### config.mk
export PLATFORM = asap7
export DESIGN_NAME = fetch_unit
export DESIGN_NICKNAME = d
export VERILOG_FILES = /design/src/rtl/fetch_unit.sv
export SDC_FILE = /design/constraint.sdc
export NUM_CORES = 1
export LEC_CHECK = 0
export ABC_AREA = 1
export ABC_CLOCK_PERIOD_IN_PS = 290
export BUFFER_PORTS_ARGS = -buffer_cell BUFx2_ASAP7_75t_R
export CORE_MARGIN = 1
export CORE_UTILIZATION = 55
export CORNER = TC
export DETAILED_ROUTE_END_ITERATION = 7
export PLACE_DENSITY = 0.83
export SYNTH_ARGS = -nofsm -noshare
export SYNTH_HDL_FRONTEND = slang
export SYNTH_SLANG_ARGS = --single-unit
### constraint.sdc
# times in ps, capacitances in fF
create_clock -name clk -period 290 [get_ports clk]
set_input_delay 14.5 -clock clk [delete_from_list [all_inputs] [get_ports clk]]
set_output_delay 14.5 -clock clk [all_outputs]
set_load 2 [all_outputs]
### src/rtl/fetch_unit.sv
// Instruction fetch stage: drives the PC to instruction memory and buffers
// {pc, instruction} pairs in a small FIFO for decode; redirects flush the FIFO.
module fetch_unit #(
    parameter logic [31:0] RESET_PC = 32'h0000_0000,
    parameter int          DEPTH    = 2
) (
    input  logic        clk,
    input  logic        rst_n,
    output logic [31:0] pc_address,
    input  logic [31:0] instruction,
    input  logic        redirect_valid,
    input  logic [31:0] redirect_pc,
    output logic        if_valid,
    output logic [31:0] if_instruction,
    output logic [31:0] if_pc,
    input  logic        id_ready,
    output logic        misaligned
);
    localparam int          AW       = $clog2(DEPTH);
    localparam logic [AW:0] CNT_FULL = (AW+1)'(DEPTH);
    localparam logic [AW:0] CNT_ONE  = (AW+1)'(1);
    localparam logic [AW-1:0] PTR_ONE = AW'(1);
    localparam logic [31:0] NOP      = 32'h0000_0013;
    localparam logic [31:0] PC_INIT  = {RESET_PC[31:2], 2'b00};

    logic [31:0]   pc;
    logic [AW-1:0] head, tail;
    logic [AW:0]   count;
    logic [31:0]   q_pc  [DEPTH];
    logic [31:0]   q_ins [DEPTH];
    logic          pop, push;

    assign pc_address     = pc;
    assign if_valid       = (count != '0) && !redirect_valid;
    assign if_instruction = q_ins[head];
    assign if_pc          = q_pc[head];
    assign pop            = if_valid && id_ready;
    // A pop in the same cycle frees a slot, so a full queue can still accept.
    assign push           = !redirect_valid && ((count < CNT_FULL) || pop);

    always_ff @(posedge clk or negedge rst_n) begin
        if (!rst_n) begin
            pc         <= PC_INIT;
            head       <= '0;
            tail       <= '0;
            count      <= '0;
            misaligned <= 1'b0;
        end else begin
            misaligned <= redirect_valid && (redirect_pc[1:0] != 2'b00);
            if (redirect_valid) begin
                pc    <= {redirect_pc[31:2], 2'b00};
                head  <= '0;
                tail  <= '0;
                count <= '0;
            end else begin
                if (push) begin
                    pc   <= pc + 32'd4;
                    tail <= tail + PTR_ONE;
                end
                if (pop)
                    head <= head + PTR_ONE;
                if (push && !pop)
                    count <= count + CNT_ONE;
                else if (pop && !push)
                    count <= count - CNT_ONE;
            end
        end
    end

    // Entries reset to a NOP at RESET_PC so the head reads sensibly out of reset.
    always_ff @(posedge clk or negedge rst_n) begin
        if (!rst_n) begin
            for (int i = 0; i < DEPTH; i++) begin
                q_pc[i]  <= PC_INIT;
                q_ins[i] <= NOP;
            end
        end else if (push) begin
            q_pc[tail]  <= pc;
            q_ins[tail] <= instruction;
        end
    end
endmodule

-- After elaboration in Yosys (flattened, before gate mapping)
Index checks and enable logic that the tools add are counted.
- word-level logic and storage cells: 55
- bits of input ports: 68
- output and inout port bits: 98
- bits in registers: 165
- mux-type cells: 19
- bitwise gates (word level): 2
- $add $sub $neg: 5
- reduce and logical (&&, ||, !) cells: 16
- $lt $le $gt $ge: 4
- operator list (kind ; number):
    $mux W32 ; 9
    $bwmux W64 ; 2
    $add A32 B3 Y32 const B ; 1
    $demux W32 S1 ; 1
    $reduce_bool A2 Y1 ; 4
    $logic_and A1 B1 Y1 ; 7
    $mux W2 ; 3
    $ge A2 B2 Y1 const B ; 2
    $mux W1 ; 4
    $not A1 Y2 ; 2
    $logic_not A1 Y1 ; 3
    $reduce_bool A3 Y1 ; 1
    $add A1 B1 Y1 const B ; 2
    $add A2 B1 Y2 const B ; 1
    $lt A2 B1 Y1 const B ; 1
    $lt A2 B2 Y1 const B ; 1
    $sub A2 B1 Y2 const B ; 1
    $logic_or A1 B1 Y1 ; 1

-- Longest topological paths before layout
Gate-level depths: netlist (run 1).
- depth in word-level cells: 10
- mapped depth: 9
- depth with buffers taken out: 8

-- Worst setup path before layout (run 1)
OpenSTA, ideal clock, no wires.
- path type: register -> register
- start: register pc[7] (netlist: pc_address[7])
- end: register pc[26] (netlist: pc_address[26])
- arrival time: 220.4 ps
- period minus slack after synthesis: 248.3 ps
- stages on the path, launching flop included: 9
- data required time: 262.1 ps
- slack: 41.7 ps
- cell sequence: DFFASRHQNx1 > NOR2x1 > NAND2x1 > NOR2x1 > NAND2x2 > NOR2x1 > INVx1 > NAND2x1 > OAI21x1
- cells in the longest elaborated chain, start to end: 3
- ends and longest elaborated chain (item ; line ; text):
    start, declared ; 26 ; logic [31:0] pc;
    start signal, assigned ; 51 ; pc <= {redirect_pc[31:2], 2'b00};
    start signal, assigned ; 57 ; pc <= pc + 32'd4;
    $add A32 B3 Y32 ; 57 ;
    $mux W32 ; 56 ; if (push) begin
    $mux W32 ; 50 ; if (redirect_valid) begin
No other way between the ends. The select of a mux whose other input is x is not followed.
A chain may end at the register's enable or synchronous reset.

-- Final worst setup path (run 1)
- start: register head
- end: output port if_instruction[6]
- cells in the longest elaborated chain, start to end: 4
- ends and longest elaborated chain (item ; line ; text):
    start, declared ; 27 ; logic [AW-1:0] head, tail;
    start signal, assigned ; 61 ; head <= head + PTR_ONE;
    $not A1 Y2 (not written as such) ; 35 ; assign if_instruction = q_ins[head];
    $mux W32 (not written as such) (3 in a row) ; 35 ;
    end, declared ; 14 ; output logic [31:0] if_instruction,
No other way between the ends. The select of a mux whose other input is x is not followed.

==> results of run 1 <==
-- synthesized netlist by cell type --
cell type and number:
AO21x2 1, AND2x4 2, BUFx12f 1, AO21x1 138, XOR2x2 6, INVx1 43, NOR2x2 7, XOR2x1 1
TIELOx1 1, BUFx2 30, BUFx4f 10, OAI21x1 27, AND3x1 3, AOI22x1 16, AO32x1 1, TIEHIx1 1
NOR2x1 163, INVx2 5, AOI211x1 1, AOI21x1 65, NAND2x1 48, AND2x2 76, AND4x1 1, OR3x1 4
BUFx6f 2, NAND2x2 10, DFFASRHQNx1 159, AO22x1 8, NAND3x1 2, OA21x2 9, OA211x2 1, BUFx3 11
-- worst paths after layout --
check                                     start                    end  slack, ps  cells after the start
setup / recovery               head$_DFFE_PN0P_      if_instruction[6]      -0.05                      5
hold / removal                            rst_n  q_ins[41]$_DFFE_PN0P_          1                      5
setup reg to reg           count[1]$_DFFE_PN0P_  q_ins[38]$_DFFE_PN0P_          5                      7
hold reg to reg            q_pc[37]$_DFFE_PN0P_   q_pc[37]$_DFFE_PN0P_         75                      2
max in group asynchronous                 rst_n  q_ins[32]$_DFFE_PN1P_        135                      5
min in group clk                 instruction[5]   q_ins[5]$_DFFE_PN0P_          3                      5
-- repair_timing --
| item | in CTS | in global routing |
|---|---|---|
| hold buffers | 259 | 10 |
| cloned | 1 | 7 |
| pin swaps | 0 | 23 |
| gates resized for setup | 16 | 105 |
| endpoints found under the setup margin | 62 | 88 |
| setup buffers | 1 | 11 |
| endpoints found under the hold margin | 150 | 10 |
-- through the flow --
step | setup TNS, ps | instances | setup WS [ps] | total power, uW
detailed placement | 0 | 1255 | 23.1 | 1430
global route | -172 | 1576 | -8.66 | 2220
global placement | 0 | 1255 | 30.7 | 1420
CTS | -2.57 | 1548 | -1.18 | 2070
finish | -0.0463 | 1576 | -0.0463 | 2160
floorplan | 0 | 1014 | 41.7 | 1270
-- worst reg2reg max path: cells and delay by family (launching register included) --
| family | cells | stage delay (ps) |
|---|---|---|
| simple gates | 4 | 115 |
| buf+inv | 2 | 53 |
| compound gates | 1 | 19 |
| flops | 1 | 78 |
-- registers in the layout, summed over array words and instances (netlist names) --
signal and count:
head 1, q_ins 64, count 2, misaligned 1, q_pc 60, tail 1
pc_address 30
-- area by class of cell --
| class | instances | share of cell area, % |
|---|---|---|
| flip-flops and latches | 159 | 34.1 |
| tie cells | 163 | 4.03 |
| multi-input cells | 590 | 33.6 |
| clock buffers | 19 | 2.10 |
| inverters | 48 | 1.29 |
| well taps | 110 | 1.81 |
| repair buffers | 474 | 22.2 |
| clock inverters | 13 | 0.956 |
-- logic make-up (layout without fill, tap and decap cells) --
group           Yosys count  count (layout)  share of synthesized area [%]
buf+inv                 102             554                           5.63
simple gates            316             316                           23.1
compound gates          267             267                           22.1
flops                   159             159                           48.2
xor+xnor                  7               7                          0.909
other cells               2             163                         0.0699
-- layer usage --
layer / GRT usage [%] / up-vias
M6: 0 / 0
M3: 27.9 / 800
M5: 2.61 / 0
M4: 3.12 / 108
M7: 0 / -
M1: - / 3808
M2: 28.0 / 5520
-- where the power goes --
| group | total, uW | switching [uW] | internal (uW) | leakage [uW] |
|---|---|---|---|---|
| combinational | 783 | 361 | 421 | 0.0910 |
| sequential | 808 | 115 | 693 | 0.0271 |
| clock | 567 | 277 | 289 | 0.00707 |
==> key figures, run 1 <==
Run status
  • Status: complete, but fails checks
  • Violated checks: negative setup slack

Critical path
  • Critical Path Fanout Max: 10
  • Crit path max-delay family: buffers and inverters
  • Startpoint Class: register
  • Max incr delay on CP: approximately 65 ps
  • Worst path slowest cell: DFFASRHQNx1
  • Crit path buffers/inverters: 3
  • WS Path Type: reg2out
  • CP cell instances: BUFx6f -> BUFx12f -> AND2x2 -> AOI21x1 -> BUFx3
  • Worst path required time: around 280 ps
  • Crit end category: output port
  • Critical Path AT: approximately 280 ps

Placement
  • Post-DP HPWL: ~1900 um
  • Placed Instance Area: ~150 um2
  • PortBufs: 161
  • Placer congestion estimate: around 0.55

Die
  • CORE AREA: ~220 um2
  • Ports: 166
  • Vert. Die Dim: between 15 and 20 um
  • Die ar.: between 200 and 300 um2
  • Initial core utilization: a little under three fifths
  • Chip width: 17.1 um
  • # rows: 55

Timing
  • Worst rel slew slack: between 20% and 30%
  • # setup viols final: 1
  • Fin. max-slew vios: 0
  • RSZ-0062 raised after global routing: yes
  • Worst-case clock skew: 7.81 ps
  • Final hold violations: 0
  • Setup ws final: -0.0463 ps
  • Worst-Margin Slew: between 200 and 300 ps
  • Minimum clock period: between 200 and 300 ps
  • Fin crit share: 100%
  • Highest clock rate: roughly 3.4 GHz
  • Worst hold slack: ~1.2 ps

Route
  • Vias: between 10000 and 15000
  • DR pass1 iterations: 4
  • # DRC: 0
  • Initial DRC count: ~150
  • Final wirelength: 3180 um
  • Routed Antenna Nets: 0
  • Routed wire length on M3: roughly 1700 um
  • Top sig layer: M5
  • Wire length on M2: 974 um
  • Routed WL per cell: 2.02 um
  • M4 Routed Length: around 390 um
  • Vias/cell: between 6 and 7

Cells and area
  • Most frequent cells in the layout: BUFx2, NOR2x1, DFFASRHQNx1, TIEHIx1, AO21x1
  • Final core utilization: between 70% and 80%
  • Final Cell Area: approximately 180 um2
  • Antenna diodes: 0
  • FILL cells: around 960
  • Layout Nets: 1521
  • Commonest non-fill, non-tap cell in the layout: BUFx2
  • Ratio of cells with drive above 1 in the final layout: 42.7%
  • Multi-input logic area: 59.4 um2
  • Storage cell area: between 60 and 70 um2
  • P&R area growth vs syn: 41.5%

Global route
  • Global-route wire length before repair: between 4000 and 5000 um
  • Largest net degree at the start of global routing: 57
  • Vias in the first global route: ~9600
  • Grt total ovfl: 0
  • Tot GR Track Use: between 10% and 20%

Yosys
  • Average cell area after synthesis: 0.147 um2
  • Top area cells in the synthesized netlist: DFFASRHQNx1, NOR2x1, AO21x1, AOI21x1, AND2x2
  • Register bit total from synthesis: approximately 160
  • Mapped cell area: 125 um2
  • Yosys top cell area share: between 40% and 50%
  • Register area share after synthesis: around half
  • Mapped Cells: 853
  • Count of warnings emitted by yosys: 1
  • Yosys top cell by area: DFFASRHQNx1
  • Synth cell types: 32

Clock tree
  • Inserted Clock Buffers: 17
  • CTS tree: done
  • CTS Sinks: ~160
  • Clock transition at path regs: 17 ps
  • Root buf cell: BUFx4
  • Number of H-tree levels: 4
  • Clock Tree Buf Depth: 2
  • Clk Latency, worst-skew pair: roughly 87 ps

Pwr
  • Peak VDD IR: around 5.1 mV
  • PwrDens: approximately 12000 nW/um2
  • Leakage power: about 0.13 uW

Min path
  • Hold crit path type: in2async

Run
  • Max Cap Viol: 0
Power figures use the tool's default switching activity.
==> run 2, diff against run 1 <==
CORE_UTILIZATION = 50   (was 55)
PLACE_DENSITY = 0.78   (was 0.83)
REMOVE_ABC_BUFFERS = 1   (was unset)
SKIP_LAST_GASP = 1   (was unset)
==> run 2 against run 1 <==
Against the previous run: the flow still finishes with violations (negative setup slack); wire length shrank 7.7%; worst hold slack better by 1.8 ps; fmax decreased by 0.70%; die area is 8.8% higher; register-to-register slack hardly changed; final cell count fell by 0.57%; non-clock buffer count is 15 lower; clock skew down 1.5 ps; global-route usage shrank 1.5 points; sequential power shrank 0.7%; largest cell class unchanged; largest power group unchanged; highest routed layer unchanged.
==> key figures, run 2 (same netlist as run 1, synthesis figures left out) <==
Run status
  • Status: complete, but fails checks
  • Violated checks: negative setup slack

Timing
  • Setup ws final: -2.08 ps
  • RSZ-0062 raised after global routing: yes
  • Worst-case clock skew: ~6.3 ps
  • Final hold violations: 0
  • Fin. max-slew vios: 0
  • Fin crit share: 101%
  • Worst rel slew slack: ~33%
  • Highest clock rate: approximately 3.4 GHz
  • Minimum clock period: 292 ps
  • # setup viols final: 7
  • Final setup TNS: -5.51 ps
  • Worst-Margin Slew: ~210 ps

Global route
  • Tot GR Track Use: roughly 11%
  • Grt total ovfl: 0
  • Vias in the first global route: 9578
  • Largest net degree at the start of global routing: 52
  • Global-route wire length before repair: 4700 um

Min path
  • Hold path cells: 5
  • Hold crit path type: in2reg

Critical path
  • Worst path required time: about 280 ps
  • Critical Path AT: 278 ps
  • Startpoint Class: register
  • Critical Path Fanout Max: 33
  • Crit end category: output port
  • Worst Reg-to-Reg Cells: 8
  • WS Path Type: reg2out

Route
  • Vias: approximately 9900
  • DR pass1 iterations: 5
  • Final wirelength: 2930 um
  • Routed WL per cell: 1.87 um
  • Vias/cell: between 6 and 7
  • Initial DRC count: 188
  • Routed Antenna Nets: 0
  • # DRC: 0

Die
  • # rows: 58
  • Ports: around 170
  • Initial core utilization: 50.6%
  • Die ar.: 317 um2
  • Vert. Die Dim: between 15 and 20 um
  • CORE AREA: about 250 um2
  • Chip width: about 18 um

Clock tree
  • Root buf cell: BUFx4
  • CTS tree: done
  • Clock transition at path regs: around 17 ps
  • Clk Latency, worst-skew pair: 85 ps
  • Inserted Clock Buffers: 17
  • Clock Tree Buf Depth: 2
  • Number of H-tree levels: 4
  • CTS Sinks: 159

Run
  • Max Cap Viol: 0

Cells and area
  • Largest Register: q_ins
  • Most frequent cells in the layout: BUFx2, NOR2x1, DFFASRHQNx1, TIEHIx1, AO21x1
  • P&R area growth vs syn: 37.8%
  • Layout Nets: 1506
  • Commonest non-fill, non-tap cell in the layout: BUFx2
  • Antenna diodes: 0
  • FILL cells: approximately 1200
  • Max reg flops: 64
  • Ratio of cells with drive above 1 in the final layout: roughly two fifths

Pwr
  • PwrDens: 12100 nW/um2
  • Leakage power: between 0.1 and 0.15 uW
  • Pwr Total: 2080 uW
  • Peak VDD IR: about 4.6 mV

Placement
  • Placer congestion estimate: approximately 0.59
  • PortBufs: ~160
  • Post-DP HPWL: around 1900 um
-- run 2: final timing paths --
kind                                           startpoint                         end  slack, ps
worst max-delay path                     head$_DFFE_PN0P_          if_instruction[26]         -2
worst max register to register  pc_address[2]$_DFFE_PN0P_  pc_address[14]$_DFFE_PN0P_          6
max in group asynchronous                           rst_n       q_ins[36]$_DFFE_PN1P_        132
min in group asynchronous                           rst_n  pc_address[21]$_DFFE_PN0P_          9
worst min register to register       q_pc[47]$_DFFE_PN0P_        q_pc[47]$_DFFE_PN0P_         75
worst min-delay path                      instruction[22]       q_ins[54]$_DFFE_PN0P_          3
-- run 2: what timing repair did --
action	in CTS	in global routing
setup buffers	1	8
setup endpoints to repair	62	93
hold buffers	255	6
resized for setup	12	20
endpoints found under the hold margin	143	6
pin swaps	0	9
gates cloned	0	2
-- run 2: through the flow --
step,std cells,util [%],worst slack (ps),instance area [um2],hold slack (ps)
3_3_place_gp,1263,58.9,29.4,145,39.0
3_5_place_dp,1263,58.9,25.5,145,38.4
2_1_floorplan,960,-,-317,127,-12.2
6_report,1567,69.8,-2.08,172,3.00
4_1_cts,1551,68.8,-3.74,170,0.265
5_1_grt,1567,69.8,-7.68,172,0.225
-- run 2: layout make-up --
class / instances / area, um2 / share of cell area, %
inverters: 48 / 2.25 / 1.30
tie cells: 163 / 7.13 / 4.14
repair buffers: 459 / 36.0 / 20.9
clock inverters: 12 / 1.87 / 1.08
well taps: 116 / 3.38 / 1.96
clock buffers: 20 / 3.79 / 2.20
multi-input cells: 590 / 57.7 / 33.5
flip-flops and latches: 159 / 60.3 / 35.0
-- run 2: power by group --
part / switching, uW / internal, uW
Sequential: 109 / 693
Combinational: 342 / 370
Clock: 277 / 292
-- run 2: routing by layer --
| metal | vias up | track usage, % | wire length (um) |
|---|---|---|---|
| M1 | 3778 | - | - |
| M2 | 5431 | 25.7 | 1040 |
| M3 | 631 | 23.9 | 1520 |
| M4 | 88 | 2.55 | 307 |
| M5 | 0 | 2.51 | 69 |
| M6 | 0 | 0 | 0 |
| M7 | - | 0 | 0 |
-- run 2: critical path: stages (launching register included) --
cell and delay [ps]:
DFFASRHQNx1 62, BUFx6f 27, BUFx12f 24, AND2x2 30, AOI21x1 13, BUFx2 24
==> run 3, diff against run 2 <==
ABC_AREA = unset   (was 1)
PLACE_DENSITY = 0.77   (was 0.78)
==> run 3 against run 2 <==
Against the previous run: the flow still finishes with violations (negative setup slack); synthesized cell count grew 4.5%; fmax increased by 0.45%; register-to-register slack got worse by 2 ps; sequential power rose by 2%; area after synthesis grew 1.0%; utilization grew 0.89 points; worst setup slack gained 1.3 ps; design area grew 1.6%; flip-flop and latch count did not move; first-iteration DRC count increased by 13%; clock skew grew 0.86 ps; critical endpoint is now if_pc[5]; largest power group is now combinational cells.
==> key figures, run 3 <==
Run status
  • Status: complete, but fails checks
  • Violated checks: negative setup slack

Critical path
  • Crit end category: output port
  • CP Launch Point: head$_DFFE_PN0P_
  • Worst path required time: about 280 ps
  • RR Startpoint: pc_address[18]$_DFFE_PN0P_
  • Startpoint Class: register
  • Critical Path Fanout Max: 14
  • Worst Reg-to-Reg Cells: 6
  • R2R Path End: pc_address[29]$_DFFE_PN0P_
  • Critical Path End: if_pc[5]
  • Critical Path AT: between 200 and 300 ps
  • WS Path Type: reg2out
  • R2R Setup Slk: 5 ps

Cells and area
  • Most frequent cells in the layout: BUFx2, OA21x2, DFFASRHQNx1, TIEHIx1, NAND2x1
  • Max reg flops: 64
  • Layout Nets: 1516
  • P&R area growth vs syn: 38.6%
  • Final Cell Area: about 180 um2
  • Non-Filler Instances: ~1600
  • Commonest non-fill, non-tap cell in the layout: BUFx2
  • Ratio of cells with drive above 1 in the final layout: 52.6%
  • Largest Register: q_ins
  • FILL cells: between 1000 and 1500
  • Antenna diodes: 0

Route
  • DR pass1 iterations: 3
  • # DRC: 0
  • Vias/cell: 6.52
  • Vias: 10283
  • Initial DRC count: approximately 210
  • Routed WL per cell: between 1.5 and 2 um
  • Routed Antenna Nets: 0
  • Final wirelength: roughly 3000 um

Die
  • Chip width: between 15 and 20 um
  • Initial core utilization: between 50% and 60%
  • Ports: about 170
  • # rows: 58
  • CORE AREA: between 200 and 250 um2
  • Vert. Die Dim: about 18 um
  • Die ar.: about 320 um2

Timing
  • Fin crit share: 100%
  • RSZ-0062 raised after global routing: yes
  • Fin. max-slew vios: 0
  • # setup viols final: 2
  • Setup ws final: -0.787 ps
  • Worst-case clock skew: 7.14 ps
  • Worst-Margin Slew: about 170 ps
  • Final hold violations: 0
  • Highest clock rate: 3.44 GHz
  • Worst rel slew slack: 48.4%
  • Worst hold slack: roughly 3 ps
  • Minimum clock period: 291 ps

Global route
  • Grt total ovfl: 0
  • Global-route wire length before repair: roughly 4700 um
  • Tot GR Track Use: between 10% and 20%
  • Vias in the first global route: between 9000 and 10000
  • Largest net degree at the start of global routing: 54

Yosys
  • Adder-Cell Fraction of Synth Area: 0%
  • Most common cell in the netlist: OA21x2
  • Count of warnings emitted by yosys: 1
  • Post-synthesis simple-gate area fraction: between 20% and 30%
  • Top area cells in the synthesized netlist: DFFASRHQNx1, OA21x2, NAND2x1, BUFx2, AND2x2
  • Register area share after synthesis: 47.7%
  • Largest family of logic cells by synthesized area: compound AO/OA/AOI/OAI gates
  • Yosys top cell by area: DFFASRHQNx1
  • Average cell area after synthesis: ~0.14 um2
  • Primary FF master, synth: DFFASRHQNx1
  • Yosys top cell area share: a little under half
  • Post-synthesis compound-gate area fraction: 21.9%
  • Synth top cells by count: OA21x2, DFFASRHQNx1, NAND2x1, INVx1, BUFx2
  • Post-synth ARST share: 100%
  • Register bit total from synthesis: 159
  • XOR/XNOR Fraction of Synth Area: under 10%
  • Mapped Cells: 891
  • Synth cell types: 32
  • Mapped cell area: around 130 um2

Placement
  • PortBufs: approximately 160
  • Placed Instance Area: 149 um2
  • Placed Cells incl. Taps: around 1300
  • Post-DP HPWL: between 1500 and 2000 um
  • Placer congestion estimate: around 0.57
  • Worst slack, placed: 15.4 ps

Clock tree
  • Clock transition at path regs: ~16 ps
  • Root buf cell: BUFx4
  • Inserted Clock Buffers: 17
  • CTS Sinks: roughly 160
  • Clk Latency, worst-skew pair: approximately 86 ps
  • Clock Tree Buf Depth: 2
  • CTS tree: done
  • Number of H-tree levels: 4

Run
  • Max Cap Viol: 0

Min path
  • Hold crit path type: in2async

Pwr
  • PwrDens: about 13000 nW/um2
  • Peak VDD IR: between 5 and 6 mV
  • Leakage power: 0.130 uW
-- run 3: cell count changes after synthesis, moves of 11 or more --
cell	before	now
AND2x2	76	52
AO21x1	138	50
AOI21x1	65	1
AOI22x1	16	0
BUFx2	30	63
INVx1	43	101
NAND2x1	48	158
NOR2x1	163	4
OA21x2	9	162
OAI21x1	27	16
OR3x1	4	21
OR4x1	0	23
-- run 3: worst min path at each step --
stage,start,to,cells past startpoint
global placement,rst_n,q_ins[16]$_DFFE_PN0P_,1
detailed placement,rst_n,q_ins[16]$_DFFE_PN0P_,1
floorplan,rst_n,q_ins[0]$_DFFE_PN1P_,0
finish,rst_n,q_ins[56]$_DFFE_PN0P_,5
global route,redirect_pc[1],misaligned$_DFF_PN0_,5
CTS,instruction[3],q_ins[3]$_DFFE_PN0P_,5
-- run 3: metal layers --
layer	part of all wire [%]	vias up	GRT usage, %	wire length (um)
M1	-	3856	-	-
M2	35	5619	26.1	1060
M3	51	727	23.6	1560
M4	12	81	3.06	368
M5	1.9	0	1.84	59
M6	0	0	0	0
M7	0	-	0	0
-- run 3: logic make-up (layout without fill, tap and decap cells) --
family                 Yosys count  count (layout)
AO/OA/AOI/OAI                  255             255
XOR/XNOR                        10              10
buffers and inverters          172             581
flip-flops                     159             159
other                            2             163
AND/OR/NAND/NOR                293             293
-- run 3: critical path: stages (launching register included) --
cell	delay [ps]
DFFASRHQNx1	60
BUFx6f	30
BUFx12f	24
BUFx16f	23
OA21x2	26
BUFx2	21
-- run 3: area by class of cell --
cell class                      instances  area [um2]  area share [%]
Clock buffer                           22        4.10            2.34
Sequential cell                       159        60.3            34.4
Clock inverter                         10        1.14           0.649
Tie cell                              163        7.13            4.07
Multi-Input combinational cell        558        57.5            32.9
Tap cell                              116        3.38            1.93
Timing Repair Buffer                  448        37.1            21.2
Inverter                              101        4.42            2.52
-- run 3: report_power, final --
part | total (uW) | switching, uW | leakage (uW) | internal (uW)
Clock | 570 | 264 | 0.00713 | 306
Combinational | 824 | 376 | 0.0944 | 448
Sequential | 817 | 80.1 | 0.0288 | 736
-- run 3: per-stage QoR --
step           util, %  setup TNS [ps]  power (uW)
2_1_floorplan        -          -56126        1330
3_3_place_gp      60.1               0        1500
3_5_place_dp      60.1               0        1510
4_1_cts           68.6           -10.4        2150
5_1_grt           70.7            -410        2280
6_report          70.7          -0.836        2210
-- run 3: what timing repair did --
action	CTS	global route
setup endpoints to repair	56	70
hold buffers	203	17
pin swaps	0	28
resized for setup	3	63
hold endpoints to repair	139	18
gates cloned	3	5
setup buffers	2	1
